### src/rtl/instruction_fetch_unit_pkg.sv
// Shared definitions for the instruction fetch unit: reset PC default,
// PC increment and fetch FSM state encodings.
package instruction_fetch_unit_pkg;

    localparam logic [31:0] DEFAULT_RESET_PC = 32'h0000_0000;
    localparam int unsigned PC_INCR          = 4;

    typedef enum logic [1:0] {
        ST_IDLE  = 2'd0,
        ST_FETCH = 2'd1,
        ST_FLUSH = 2'd2
    } fetch_state_e;

endpackage

### src/rtl/instruction_fetch_unit_skid.sv
// fetch_skid_buffer: one-entry {instr, pc} holding register with valid flag.
// Flush wins over push; a push in the same cycle as a pop refills the entry.
module fetch_skid_buffer
    import instruction_fetch_unit_pkg::*;
#(
    parameter int unsigned BUS_WIDTH  = 32,
    parameter int unsigned ADDR_WIDTH = 32
) (
    input  logic                  clk,
    input  logic                  rst_n,
    input  logic                  flush,
    input  logic                  push,
    input  logic                  pop,
    input  logic [BUS_WIDTH-1:0]  push_instr,
    input  logic [ADDR_WIDTH-1:0] push_pc,
    output logic                  valid,
    output logic [BUS_WIDTH-1:0]  instr,
    output logic [ADDR_WIDTH-1:0] pc
);

    always_ff @(posedge clk) begin
        if (!rst_n) begin
            valid <= 1'b0;
            instr <= '0;
            pc    <= '0;
        end else if (flush) begin
            valid <= 1'b0;
        end else if (push) begin
            valid <= 1'b1;
            instr <= push_instr;
            pc    <= push_pc;
        end else if (pop) begin
            valid <= 1'b0;
        end
    end

endmodule

### src/rtl/instruction_fetch_unit.sv
// Instruction fetch unit: PC, fetch FSM, output register and skid buffer.
// Optional FETCH_PERF_CNT_EN adds fetch/stall performance counters.
module instruction_fetch_unit
    import instruction_fetch_unit_pkg::*;
#(
    parameter int unsigned            BUS_WIDTH  = 32,
    parameter int unsigned            ADDR_WIDTH = 32,
    parameter logic [ADDR_WIDTH-1:0]  RESET_PC   = ADDR_WIDTH'(DEFAULT_RESET_PC)
) (
    input  logic                  clk,
    input  logic                  rst_n,
    output logic                  imem_req,
    output logic [ADDR_WIDTH-1:0] imem_addr,
    input  logic                  imem_rvalid,
    input  logic [BUS_WIDTH-1:0]  imem_rdata,
    input  logic                  stall_in,
    input  logic                  redirect_en,
    input  logic [ADDR_WIDTH-1:0] redirect_pc,
`ifdef FETCH_PERF_CNT_EN
    output logic [31:0]           perf_fetch_cnt,
    output logic [31:0]           perf_stall_cnt,
`endif
    output logic                  instr_valid,
    output logic [BUS_WIDTH-1:0]  instr_out,
    output logic [ADDR_WIDTH-1:0] pc_out
);

    localparam logic [ADDR_WIDTH-1:0] ALIGN_MASK = ~ADDR_WIDTH'(3);

    fetch_state_e          state;
    fetch_state_e          state_next;
    logic [ADDR_WIDTH-1:0] pc;
    logic [ADDR_WIDTH-1:0] flush_addr;

    logic                  resp;
    logic                  consume;
    logic                  fetch_resp;
    logic                  take_out;
    logic                  skid_push;
    logic                  skid_pop;

    logic                  skid_valid;
    logic [BUS_WIDTH-1:0]  skid_instr;
    logic [ADDR_WIDTH-1:0] skid_pc;

    always_ff @(posedge clk) begin
        if (!rst_n) begin
            state <= ST_IDLE;
        end else begin
            state <= state_next;
        end
    end

    always_comb begin
        state_next = state;
        imem_req   = ((state == ST_FETCH) && !skid_valid) || (state == ST_FLUSH);
        imem_addr  = (state == ST_FLUSH) ? flush_addr : pc;

        if (redirect_en) begin
            // An unanswered request must be seen through before fetching the new target.
            state_next = (imem_req && !imem_rvalid) ? ST_FLUSH : ST_FETCH;
        end else begin
            case (state)
                ST_IDLE:  state_next = ST_FETCH;
                ST_FETCH: state_next = ST_FETCH;
                ST_FLUSH: state_next = imem_rvalid ? ST_FETCH : ST_FLUSH;
                default:  state_next = ST_IDLE;
            endcase
        end
    end

    always_comb begin
        resp       = imem_req && imem_rvalid;
        consume    = instr_valid && !stall_in;
        fetch_resp = (state == ST_FETCH) && resp && !redirect_en;
        take_out   = !skid_valid && (!instr_valid || consume);
        skid_push  = fetch_resp && !take_out;
        skid_pop   = !redirect_en && skid_valid && consume;
    end

    always_ff @(posedge clk) begin
        if (!rst_n) begin
            pc <= RESET_PC & ALIGN_MASK;
        end else if (redirect_en) begin
            pc <= redirect_pc & ALIGN_MASK;
        end else if (fetch_resp) begin
            pc <= pc + ADDR_WIDTH'(PC_INCR);
        end
    end

    // Keeps the address of the abandoned request stable while flushing, even
    // if further redirects move pc.
    always_ff @(posedge clk) begin
        if (!rst_n) begin
            flush_addr <= RESET_PC & ALIGN_MASK;
        end else if (state != ST_FLUSH) begin
            flush_addr <= pc;
        end
    end

    always_ff @(posedge clk) begin
        if (!rst_n) begin
            instr_valid <= 1'b0;
            instr_out   <= '0;
            pc_out      <= '0;
        end else if (redirect_en) begin
            instr_valid <= 1'b0;
        end else if (skid_valid && consume) begin
            instr_valid <= 1'b1;
            instr_out   <= skid_instr;
            pc_out      <= skid_pc;
        end else if (fetch_resp && take_out) begin
            instr_valid <= 1'b1;
            instr_out   <= imem_rdata;
            pc_out      <= pc;
        end else if (consume) begin
            instr_valid <= 1'b0;
        end
    end

    fetch_skid_buffer #(
        .BUS_WIDTH  (BUS_WIDTH),
        .ADDR_WIDTH (ADDR_WIDTH)
    ) u_skid (
        .clk        (clk),
        .rst_n      (rst_n),
        .flush      (redirect_en),
        .push       (skid_push),
        .pop        (skid_pop),
        .push_instr (imem_rdata),
        .push_pc    (pc),
        .valid      (skid_valid),
        .instr      (skid_instr),
        .pc         (skid_pc)
    );

`ifdef FETCH_PERF_CNT_EN
    always_ff @(posedge clk) begin
        if (!rst_n) begin
            perf_fetch_cnt <= '0;
            perf_stall_cnt <= '0;
        end else begin
            if (consume) begin
                perf_fetch_cnt <= perf_fetch_cnt + 32'd1;
            end
            if (instr_valid && stall_in) begin
                perf_stall_cnt <= perf_stall_cnt + 32'd1;
            end
        end
    end
`endif

endmodule

### config.mk
export PLATFORM = asap7
export DESIGN_NAME = instruction_fetch_unit
export DESIGN_NICKNAME = d
export VERILOG_FILES = /design/src/rtl/instruction_fetch_unit_pkg.sv /design/src/rtl/instruction_fetch_unit_skid.sv /design/src/rtl/instruction_fetch_unit.sv
export SDC_FILE = /design/constraint.sdc
export NUM_CORES = 1
export LEC_CHECK = 0
export ABC_AREA = 1
export BUFFER_PORTS_ARGS = -buffer_cell BUFx3_ASAP7_75t_R
export CORE_ASPECT_RATIO = 0.75
export CORE_MARGIN = 3
export CORE_UTILIZATION = 59
export CORNER = TC
export DETAILED_ROUTE_END_ITERATION = 8
export GPL_ROUTABILITY_DRIVEN = 1
export PLACE_DENSITY = 0.88
export SYNTH_ARGS = -nofsm -noshare
export SYNTH_HDL_FRONTEND = slang
export SYNTH_HIERARCHICAL = 1
export SYNTH_MINIMUM_KEEP_SIZE = 0
export SYNTH_SLANG_ARGS = --single-unit
### constraint.sdc
# times in ps, capacitances in fF
create_clock -name clk -period 322 [get_ports clk]
set_input_delay 64.4 -clock clk [delete_from_list [all_inputs] [get_ports clk]]
set_output_delay 64.4 -clock clk [all_outputs]
set_load 3 [all_outputs]
==> flow_metrics.py, run 1 <==
metrics = {
    "outcome": {
        "status": "complete, but fails checks",
        "violations": "setup timing",
    },
    "yosys": {
        "async_flop_share": 0,
        "synth.most_common_cell": "AOI21x1",
        "avgSynthCellArea_um2": 0.128,
        "synth_area_um2": 159,
        "yosys-top-cells-area": "DFFHQNx1 (35%), AOI21x1 (14%), OA21x2 (8.7%), NAND3x1 (7.5%), OAI21x1 (5.8%)",
        "netlist_top_cells_count": "AOI21x1 (195), DFFHQNx1 (192), INVx1 (174), OA21x2 (136), NAND2x1 (104)",
        "ys_seq_elements": 192,
        "ys_seq_area_frac": 0.352,
        "synth_cell_types": 32,
        "yosysWarnings": 33,
        "netlist_instances": 1243,
        "synth.largest_area_cell": "DFFHQNx1",
        "ys_dominant_reg_cell": "DFFHQNx1",
        "synth_top_area_frac": 0.352,
    },
    "setup_path": {
        "ff2ff_setup_slack_ps": -27,
        "cp-start-kind": "flip-flop",
        "critPathCaptureType": "output pin",
        "r2r-end": "u_skid/instr[0]$_SDFFE_PN0P_",
        "rr_startpoint": "state[0]$_SDFF_PN0_",
        "crit_path_max_fanout": 5,
        "arrival_ps": 292,
        "reg2regPathDepth": 10,
        "cp.required_ps": 258,
        "critPathKind": "reg -> out",
    },
    "sta": {
        "hold_viol": 0,
        "fin_ws_ps": -34.7,
        "worst_pin_slew_ps": 236,
        "rsz0062_at_grt": "true",
        "fin_crit_sh": 1.11,
        "final.setup.tns_ps": -1260,
        "slew_headroom": 0.262,
        "timing.fmax_ghz": 2.80,
        "skew_ps": 7.35,
        "holdWs_ps": 7.21,
        "drv_slew": 0,
        "fin_crit_ps": 357,
        "setup_viol": 53,
    },
    "clock_network": {
        "clk_latency_ps": 87,
        "clkTransAtPathRegs_ps": 19,
        "htreeDepth": 4,
        "cts-root-buf": "BUFx4",
        "numCtsBuffers": 17,
        "clock_path_buffers": 2,
        "cts_tree": "done",
        "clock_sinks": 192,
    },
    "grt": {
        "grt_overflow": 0,
        "grt_pass1_wl_um": 5760,
        "grt_pass1_vias": 10500,
        "grt_max_degree": 72,
        "track_usage": 0.0890,
    },
    "pwr": {
        "ir_drop_v": 0.00367,
        "power.internal_mw": 1.25,
        "power_frac_seq": 0.447,
        "p_clk_frac": 0.385,
        "p_leak_nw": 187,
        "power_per_cell_area_mw_per_mm2": 9080,
        "p_sw_frac": 0.263,
        "p_comb_frac": 0.167,
        "netSwitchingPower_mw": 0.445,
    },
    "drt": {
        "drtAntennaViolNets": 0,
        "dr.pass1.iters": 4,
        "first_iter_violations": 196,
        "wl_per_cell_um": 2.43,
        "num_vias": 11400,
        "viasPerCell": 7.41,
        "drc_errors": 0,
        "wl_um": 3730,
    },
    "layout": {
        "multi_input_area_um2": 86.0,
        "num-fill-cells": 1273,
        "fin_cells": 1536,
        "fin_util": 0.715,
        "area_delta_synth_final_pct": 17.2,
        "num_antenna_cells": 0,
        "drive_above_1_share": 0.373,
        "postLayoutCellArea_um2": 186,
        "nNetsFinal": 1491,
        "register_area_um2": 56.0,
    },
    "floorplan": {
        "start_util": 0.610,
        "num_io_pins": 167,
        "die_x_um": 24.9,
        "die_y_um": 20.2,
        "dieArea_um2": 504,
        "core_area_um2": 260,
        "row_count": 51,
    },
    "min_path": {
        "timing.hold.worst_endpoint": "u_skid/instr[12]$_SDFFE_PN0P_",
        "hp-start": "imem_rdata[12]",
        "min_path_cells": 3,
        "hold_class": "in -> reg",
    },
    "placed_design": {
        "placed_area_um2": 172,
        "dp.cells": 1464,
        "io_buffer_count": 162,
        "gp_congestion": 0.572,
        "hpwl_um": 2670,
    },
    "job": {
        "maxCapViolCount": 0,
    },
}
worst max-delay path by stage:
stage	from	end	cells past startpoint
CTS	state[0]$_SDFF_PN0_	imem_addr[21]	7
finish	state[0]$_SDFF_PN0_	imem_addr[9]	7
global placement	u_skid/valid$_SDFFE_PP0P_	u_skid/instr[9]$_SDFFE_PN0P_	11
detailed placement	u_skid/valid$_SDFFE_PP0P_	u_skid/instr[17]$_SDFFE_PN0P_	11
global route	state[0]$_SDFF_PN0_	imem_addr[4]	7
floorplan	u_skid/valid$_SDFFE_PP0P_	u_skid/instr[29]$_SDFFE_PN0P_	11
routing by layer:
metal / track usage / wire length, µm / vias up
M1: - / - / 4382
M2: 0.200 / 1370 / 6139
M3: 0.165 / 1680 / 715
M4: 0.0368 / 460 / 144
M5: 0.0335 / 212 / 0
M6: 0 / 0 / 0
M7: 0 / 0 / -
sequential cells by signal (all words and copies together) (netlist names):
name,cells
instr_valid,1
state,2
u_skid/instr,32
instr_out,32
flush_addr,30
u_skid/valid,1
pc_out,32
u_skid/pc,32
pc,30
critical path, stage by stage, from the launching register on:
cell      delay, ps
DFFHQNx1         59
INVx2            17
NOR2x2           21
BUFx6f           27
BUFx12f          20
NAND2x1          12
OA21x2           26
BUFx6f           19
cell families after synthesis:
kind of cell | Yosys count | synth area share
and+or+nand+nor | 328 | 0.217
other | 1 | 0.000275
DFF | 192 | 0.352
AOI/OAI and AO/OA | 447 | 0.315
buffers and inverters | 273 | 0.113
xor gates and xnor gates | 2 | 0.00202
power by group through the flow:
stage	logic (mW)	registers, mW	clock network, mW
floorplan	0.189	0.778	0
global route	0.296	0.756	0.676
CTS	0.281	0.756	0.654
global placement	0.260	0.780	0
detailed placement	0.262	0.781	0
finish	0.283	0.756	0.651
metrics by stage:
step	setup slack, ps	power (mW)
floorplan	12.1	0.967
global placement	7.67	1.04
detailed placement	1.16	1.04
CTS	-30.0	1.69
global route	-46.1	1.73
finish	-34.7	1.69
cell type report:
| class | count | area share |
|---|---|---|
| Clock inverter | 6 | 0.00431 |
| Clock buffer | 25 | 0.0302 |
| Inverter | 181 | 0.0439 |
| Tie cell | 4 | 0.000940 |
| Timing Repair Buffer | 249 | 0.142 |
| Sequential cell | 192 | 0.301 |
| Multi-Input combinational cell | 777 | 0.462 |
| Tap cell | 102 | 0.0160 |
what timing repair did:
item	CTS	global route
setup buffers	9	5
hold buffers	20	2
gates cloned	7	0
endpoints found under the setup margin	64	153
resized for setup	63	10
endpoints found under the hold margin	20	2
pin swaps	1	6
cell usage in the layout (no fill, tap or decap), drive strengths merged:
| master | count |
|---|---|
| AO22 | 2 |
| NAND2 | 105 |
| AO21 | 19 |
| BUF | 274 |
| DFFHQN | 192 |
| TIELO | 4 |
| AND2 | 82 |
| INV | 186 |
| OA211 | 2 |
| XOR2 | 2 |
| AOI22 | 14 |
| OA21 | 136 |
| AND4 | 3 |
| NAND3 | 74 |
| OR3 | 6 |
| CKINVDC | 1 |
| NOR2 | 45 |
| AND3 | 13 |
| OAI21 | 79 |
| AOI21 | 195 |
Power figures use the tool's default switching activity.
==> run 2: changes to the inputs <==
--- a/config.mk
+++ b/config.mk
@@ -9,13 +9,11 @@
 export BUFFER_PORTS_ARGS = -buffer_cell BUFx3_ASAP7_75t_R
 export CORE_ASPECT_RATIO = 0.75
 export CORE_MARGIN = 3
-export CORE_UTILIZATION = 59
+export CORE_UTILIZATION = 58
 export CORNER = TC
 export DETAILED_ROUTE_END_ITERATION = 8
 export GPL_ROUTABILITY_DRIVEN = 1
-export PLACE_DENSITY = 0.88
+export PLACE_DENSITY = 0.87
 export SYNTH_ARGS = -nofsm -noshare
 export SYNTH_HDL_FRONTEND = slang
-export SYNTH_HIERARCHICAL = 1
-export SYNTH_MINIMUM_KEEP_SIZE = 0
 export SYNTH_SLANG_ARGS = --single-unit
==> constraint.sdc (replaced) <==
# times in ps, capacitances in fF
create_clock -name clk -period 365 [get_ports clk]
set_input_delay 73 -clock clk [delete_from_list [all_inputs] [get_ports clk]]
set_output_delay 73 -clock clk [all_outputs]
set_load 3 [all_outputs]
==> flow_metrics.py, run 2 <==
metrics = {
    "yosys": {
        "ys_seq_elements": 188,
        "ys_dominant_reg_cell": "DFFHQNx1",
        "synth.largest_area_cell": "DFFHQNx1",
        "async_flop_share": 0,
        "ys_seq_area_frac": 0.387,
        "synth_top_area_frac": 0.387,
        "yosys-top-cells-area": "DFFHQNx1 (39%), NOR2x1 (15%), OA21x2 (7.4%), AOI21x1 (7.4%), OAI21x1 (6.3%)",
        "avgSynthCellArea_um2": 0.124,
        "synth.most_common_cell": "NOR2x1",
        "synth_area_um2": 141,
        "synth_cell_types": 27,
        "netlist_top_cells_count": "NOR2x1 (243), DFFHQNx1 (188), INVx1 (106), OA21x2 (103), AOI21x1 (90)",
        "netlist_instances": 1139,
        "yosysWarnings": 1,
    },
    "setup_path": {
        "cp-start-kind": "flip-flop",
        "crit_slowest_cell": "DFFHQNx1",
        "path_delay_family": "buffers and inverters",
        "cp_slowest_stage_delay_ps": 61,
        "cp.required_ps": 435,
        "crit_path_max_fanout": 125,
        "critPathKind": "reg -> reg",
        "path_cells": "INVx2, AND4x1, NAND2x2, BUFx3, INVx2, NAND2x2, BUFx24, AOI21x1, OA21x2",
        "arrival_ps": 463,
        "critPathCaptureType": "flip-flop",
        "worst-path-buf-inv": 4,
    },
    "layout": {
        "nNetsFinal": 1345,
        "reg_top3": "instr_out (32), u_skid.instr (32)",
        "mostFrequentLayoutCell": "NOR2x1",
        "final_cell_mix": "NOR2x1 (241), DFFHQNx1 (188), BUFx3 (167)",
        "fin_cells": 1385,
        "area_delta_synth_final_pct": 15.5,
        "drive_above_1_share": 0.308,
        "num_antenna_cells": 0,
    },
    "clock_network": {
        "clk_latency_ps": 85,
        "clock_sinks": 188,
        "clkTransAtPathRegs_ps": 19,
        "clock_path_buffers": 2,
        "cts_tree": "done",
        "htreeDepth": 4,
        "numCtsBuffers": 17,
        "cts-root-buf": "BUFx4",
        "cts_hold_buf": 0,
    },
    "floorplan": {
        "core_area_um2": 238,
        "start_util": 0.595,
        "die_x_um": 24.0,
        "dieArea_um2": 469,
        "row_count": 49,
        "num_io_pins": 167,
        "die_y_um": 19.5,
    },
    "sta": {
        "fin_ws_ps": -27.9,
        "drv_slew": 0,
        "final.setup.tns_ps": -738,
        "slew_headroom": 0.224,
        "setup_viol": 60,
        "skew_ps": 6.05,
        "timing.fmax_ghz": 2.55,
        "fin_crit_sh": 1.08,
        "fin_crit_ps": 393,
        "hold_viol": 0,
        "worst_pin_slew_ps": 248,
        "holdWs_ps": 8.06,
        "rsz0062_at_grt": "true",
    },
    "pwr": {
        "p_leak_nw": 159,
        "finalPower_mw": 1.39,
        "ir_drop_v": 0.00430,
        "power_per_cell_area_mw_per_mm2": 8480,
    },
    "grt": {
        "grt_pass1_wl_um": 4720,
        "track_usage": 0.0781,
        "grt_pass1_vias": 8615,
        "grt_overflow": 0,
        "grt_max_degree": 126,
    },
    "drt": {
        "wl_m3_um": 1330,
        "viasPerCell": 7.12,
        "route.m4.wl_um": 448,
        "drtAntennaViolNets": 0,
        "wl_per_cell_um": 2.27,
        "num_vias": 9866,
        "wl_um": 3150,
        "dr.pass1.iters": 5,
        "first_iter_violations": 209,
        "wl_m2_um": 1160,
        "drc_errors": 0,
    },
    "placed_design": {
        "gp_congestion": 0.551,
        "hpwl_um": 2330,
        "dp.cells": 1349,
        "dpl_worst_slack_ps": 24.7,
        "io_buffer_count": 160,
    },
    "outcome": {
        "status": "complete, but fails checks",
        "violations": "setup timing",
    },
    "min_path": {
        "hold_class": "in -> reg",
    },
    "job": {
        "maxCapViolCount": 0,
    },
}
## run 2: cell count changes after synthesis, sizes merged, moves of 4 or more
| cell | delta |
|---|---|
| OR3 | +4 |
| AND2 | -40 |
| AND3 | -8 |
| OA21 | -33 |
| AO21 | +53 |
| NOR2 | +198 |
| DFFHQN | -4 |
| NAND3 | -68 |
| BUF | -14 |
| AOI22 | +8 |
| OR2 | +5 |
| AOI21 | -105 |
| NAND2 | -25 |
| INV | -72 |
## run 2: final timing paths
check,from,endpoint,slack (ps),cells past startpoint
worst max-delay path,state[0]$_SDFF_PN0_,u_skid.pc[3]$_SDFFE_PN0P_,-28,9
worst min-delay path,redirect_pc[5],pc[5]$_SDFFE_PN0P_,8,3
worst max register to register,state[0]$_SDFF_PN0_,u_skid.pc[3]$_SDFFE_PN0P_,-28,9
worst min register to register,instr_valid$_SDFFE_PP0P_,instr_valid$_SDFFE_PP0P_,67,2
## run 2: per-stage QoR
stage	cell area [µm²]	util
finish	163	0.687
global route	163	0.687
CTS	162	0.679
detailed placement	156	0.654
global placement	156	0.654
floorplan	142	-
## run 2: repair_timing
action | in CTS | in global routing
endpoints found under the setup margin | 31 | 31
gates cloned | 0 | 3
setup buffers | 1 | 2
pin swaps | 0 | 1
gates resized for setup | 9 | 29
## run 2: routing by layer
layer,up-vias,global-route usage
M7,-,0
M6,0,0
M5,2,0.0354
M4,131,0.0448
M3,616,0.135
M2,5188,0.170
M1,3929,-
## run 2: kinds of logic (layout without fill, tap and decap cells)
group / count (synthesis) / count (layout) / synth area share
XOR/XNOR: 1 / 1 / 0.00113
other: 1 / 4 / 0.000309
AND/OR/NAND/NOR: 393 / 393 / 0.248
AO/OA/AOI/OAI: 369 / 369 / 0.284
buffers and inverters: 187 / 332 / 0.0788
flip-flops: 188 / 188 / 0.387
## run 2: layout make-up
| type | instances | area [µm²] |
|---|---|---|
| Tap cell | 98 | 2.86 |
| Timing Repair Buffer | 193 | 18.9 |
| Tie cell | 4 | 0.175 |
| Clock inverter | 2 | 0.146 |
| Multi-Input combinational cell | 763 | 76.0 |
| Fill cell | 1191 | 74.5 |
| Inverter | 109 | 4.94 |
| Sequential cell | 188 | 54.8 |
| Clock buffer | 28 | 5.47 |
## run 2: worst register-to-register path: stages, from the launching register on
cell and delay (ps):
DFFHQNx1 61, INVx2 20, AND4x1 45, NAND2x2 13
BUFx3 34, INVx2 20, NAND2x2 13, BUFx24 32
AOI21x1 112, OA21x2 28
## run 2: where the power goes
group	internal (mW)	total [mW]	switching, mW
clock	0.309	0.526	0.217
sequential	0.639	0.652	0.0133
combinational	0.0883	0.207	0.119
==> run 3: changes to the inputs <==
--- a/config.mk
+++ b/config.mk
@@ -14,6 +14,7 @@
 export DETAILED_ROUTE_END_ITERATION = 8
 export GPL_ROUTABILITY_DRIVEN = 1
 export PLACE_DENSITY = 0.87
+export SETUP_SLACK_MARGIN = 15.0
 export SYNTH_ARGS = -nofsm -noshare
 export SYNTH_HDL_FRONTEND = slang
 export SYNTH_SLANG_ARGS = --single-unit
==> flow_metrics.py, run 3 (synthesis results as in run 2) <==
metrics = {
    "sta": {
        "fin_crit_sh": 1.03,
        "skew_ps": 7.04,
        "drv_slew": 0,
        "worst_pin_slew_ps": 231,
        "hold_viol": 0,
        "timing.fmax_ghz": 2.66,
        "fin_crit_ps": 376,
        "rsz0062_at_grt": "true",
        "final.setup.tns_ps": -188,
        "fin_ws_ps": -11.0,
        "setup_viol": 43,
        "slew_headroom": 0.278,
    },
    "setup_path": {
        "rr_startpoint": "state[0]$_SDFF_PN0_",
        "critPathKind": "reg -> reg",
        "critPathCaptureType": "flip-flop",
        "r2r-end": "u_skid.pc[3]$_SDFFE_PN0P_",
        "cp.required_ps": 435,
        "arrival_ps": 446,
        "ff2ff_setup_slack_ps": -11,
        "cp-start-kind": "flip-flop",
        "reg2regPathDepth": 10,
        "crit_path_max_fanout": 125,
    },
    "placed_design": {
        "hpwl_um": 2330,
        "gp_congestion": 0.551,
        "io_buffer_count": 160,
        "placed_area_um2": 156,
    },
    "drt": {
        "wl_m3_um": 1340,
        "route.m4.wl_um": 469,
        "drtAntennaViolNets": 0,
        "dr.pass1.iters": 5,
        "first_iter_violations": 201,
        "viasPerCell": 7.10,
        "drc_errors": 0,
        "wl_m2_um": 1140,
        "wl_um": 3170,
        "wl_per_cell_um": 2.28,
        "num_vias": 9885,
    },
    "layout": {
        "area_delta_synth_final_pct": 17.4,
        "postLayoutCellArea_um2": 166,
        "final_cell_mix": "NOR2x1 (241), DFFHQNx1 (188), BUFx3 (156)",
        "drive_above_1_share": 0.320,
        "mostFrequentLayoutCell": "NOR2x1",
        "nNetsFinal": 1353,
        "num_antenna_cells": 0,
        "reg_top3": "instr_out (32), u_skid.instr (32)",
    },
    "grt": {
        "grt_pass1_vias": 8680,
        "grt_pass1_wl_um": 4770,
        "grt_overflow": 0,
        "grt_max_degree": 126,
        "track_usage": 0.0789,
    },
    "pwr": {
        "ir_drop_v": 0.00430,
        "power_per_cell_area_mw_per_mm2": 8380,
        "p_clk_frac": 0.377,
        "netSwitchingPower_mw": 0.351,
        "power.internal_mw": 1.04,
        "p_comb_frac": 0.154,
        "finalPower_mw": 1.39,
        "p_sw_frac": 0.252,
        "p_leak_nw": 165,
        "power_frac_seq": 0.468,
    },
    "clock_network": {
        "htreeDepth": 4,
        "clkTransAtPathRegs_ps": 20,
        "clk_latency_ps": 86,
        "cts_hold_buf": 0,
        "cts-root-buf": "BUFx4",
        "numCtsBuffers": 17,
        "clock_path_buffers": 2,
        "clock_sinks": 188,
        "cts_tree": "done",
    },
    "floorplan": {
        "die_x_um": 24.0,
        "dieArea_um2": 469,
        "die_y_um": 19.5,
        "start_util": 0.595,
        "core_area_um2": 238,
        "row_count": 49,
        "num_io_pins": 167,
    },
    "min_path": {
        "hold_class": "in -> reg",
        "min_path_cells": 3,
        "hp-start": "redirect_pc[5]",
        "timing.hold.worst_endpoint": "pc[5]$_SDFFE_PN0P_",
    },
    "outcome": {
        "status": "complete, but fails checks",
        "violations": "setup timing",
    },
    "job": {
        "maxCapViolCount": 0,
    },
}
run 3: cell count changes in the layout (fill, tap and decap cells not counted):
cell,change
AND4x1,-1
AND4x2,+1
BUFx12f,+3
BUFx3,-11
BUFx4f,-2
BUFx6f,+18
NAND2x1,-9
NAND2x2,+9
run 3: power groups by stage:
| stage | clock, mW | sequential (mW) | combinational [mW] |
|---|---|---|---|
| after floorplan | 0 | 0.671 | 0.142 |
| after global placement | 0 | 0.672 | 0.202 |
| after detailed placement | 0 | 0.673 | 0.203 |
| after CTS | 0.531 | 0.652 | 0.206 |
| after global routing | 0.548 | 0.652 | 0.226 |
| final | 0.526 | 0.653 | 0.215 |
run 3: area by class of cell:
class                           instances  area, µm²
Multi-Input combinational cell        763       76.6
Fill cell                            1158       71.7
Sequential cell                       188       54.8
Timing Repair Buffer                  201       21.2
Clock buffer                           28       5.47
Inverter                              109       4.94
Tap cell                               98       2.86
Tie cell                                4      0.175
Clock inverter                          2      0.146
run 3: metrics by stage:
step                      hold slack, ps  cells  setup WS, ps   util
final                               6.41   1393         -11.0  0.698
after global routing               0.835   1393         -15.5  0.698
after CTS                           4.62   1383          5.51  0.681
after detailed placement            66.3   1349          24.7  0.654
after global placement              66.6   1349          28.8  0.654
after floorplan                     64.5   1142          67.6      -
run 3: worst max-delay path, stage by stage (launching register included):
cell	delay (ps)
DFFHQNx1	61
INVx2	18
BUFx3	21
AND4x2	40
NAND2x2	12
BUFx6f	20
INVx2	10
NAND2x2	11
BUFx24	33
AOI21x1	34
OA21x2	28
run 3: worst max-delay path by stage:
stage / startpoint / end / slack (ps) / cells past startpoint
after floorplan: redirect_en / pc_out[24]$_SDFFE_PN0P_ / 68 / 9
after global placement: imem_rvalid / u_skid.instr[23]$_SDFFE_PN0P_ / 29 / 9
after detailed placement: imem_rvalid / u_skid.instr[23]$_SDFFE_PN0P_ / 25 / 9
after CTS: state[0]$_SDFF_PN0_ / imem_addr[29] / 6 / 6
after global routing: state[0]$_SDFF_PN0_ / imem_addr[26] / -15 / 7
final: state[0]$_SDFF_PN0_ / u_skid.pc[3]$_SDFFE_PN0P_ / -11 / 10
run 3: what timing repair did:
action,in CTS,in global routing
endpoints found under the setup margin,31,88
cloned,1,5
setup buffers,3,5
resized for setup,14,59
pin swaps,0,4
run 3: routing by layer:
layer / global-route usage / vias up
M5: 0.0354 / 2
M3: 0.136 / 603
M2: 0.173 / 5192
M6: 0 / 0
M7: 0 / -
M4: 0.0453 / 143
M1: - / 3945
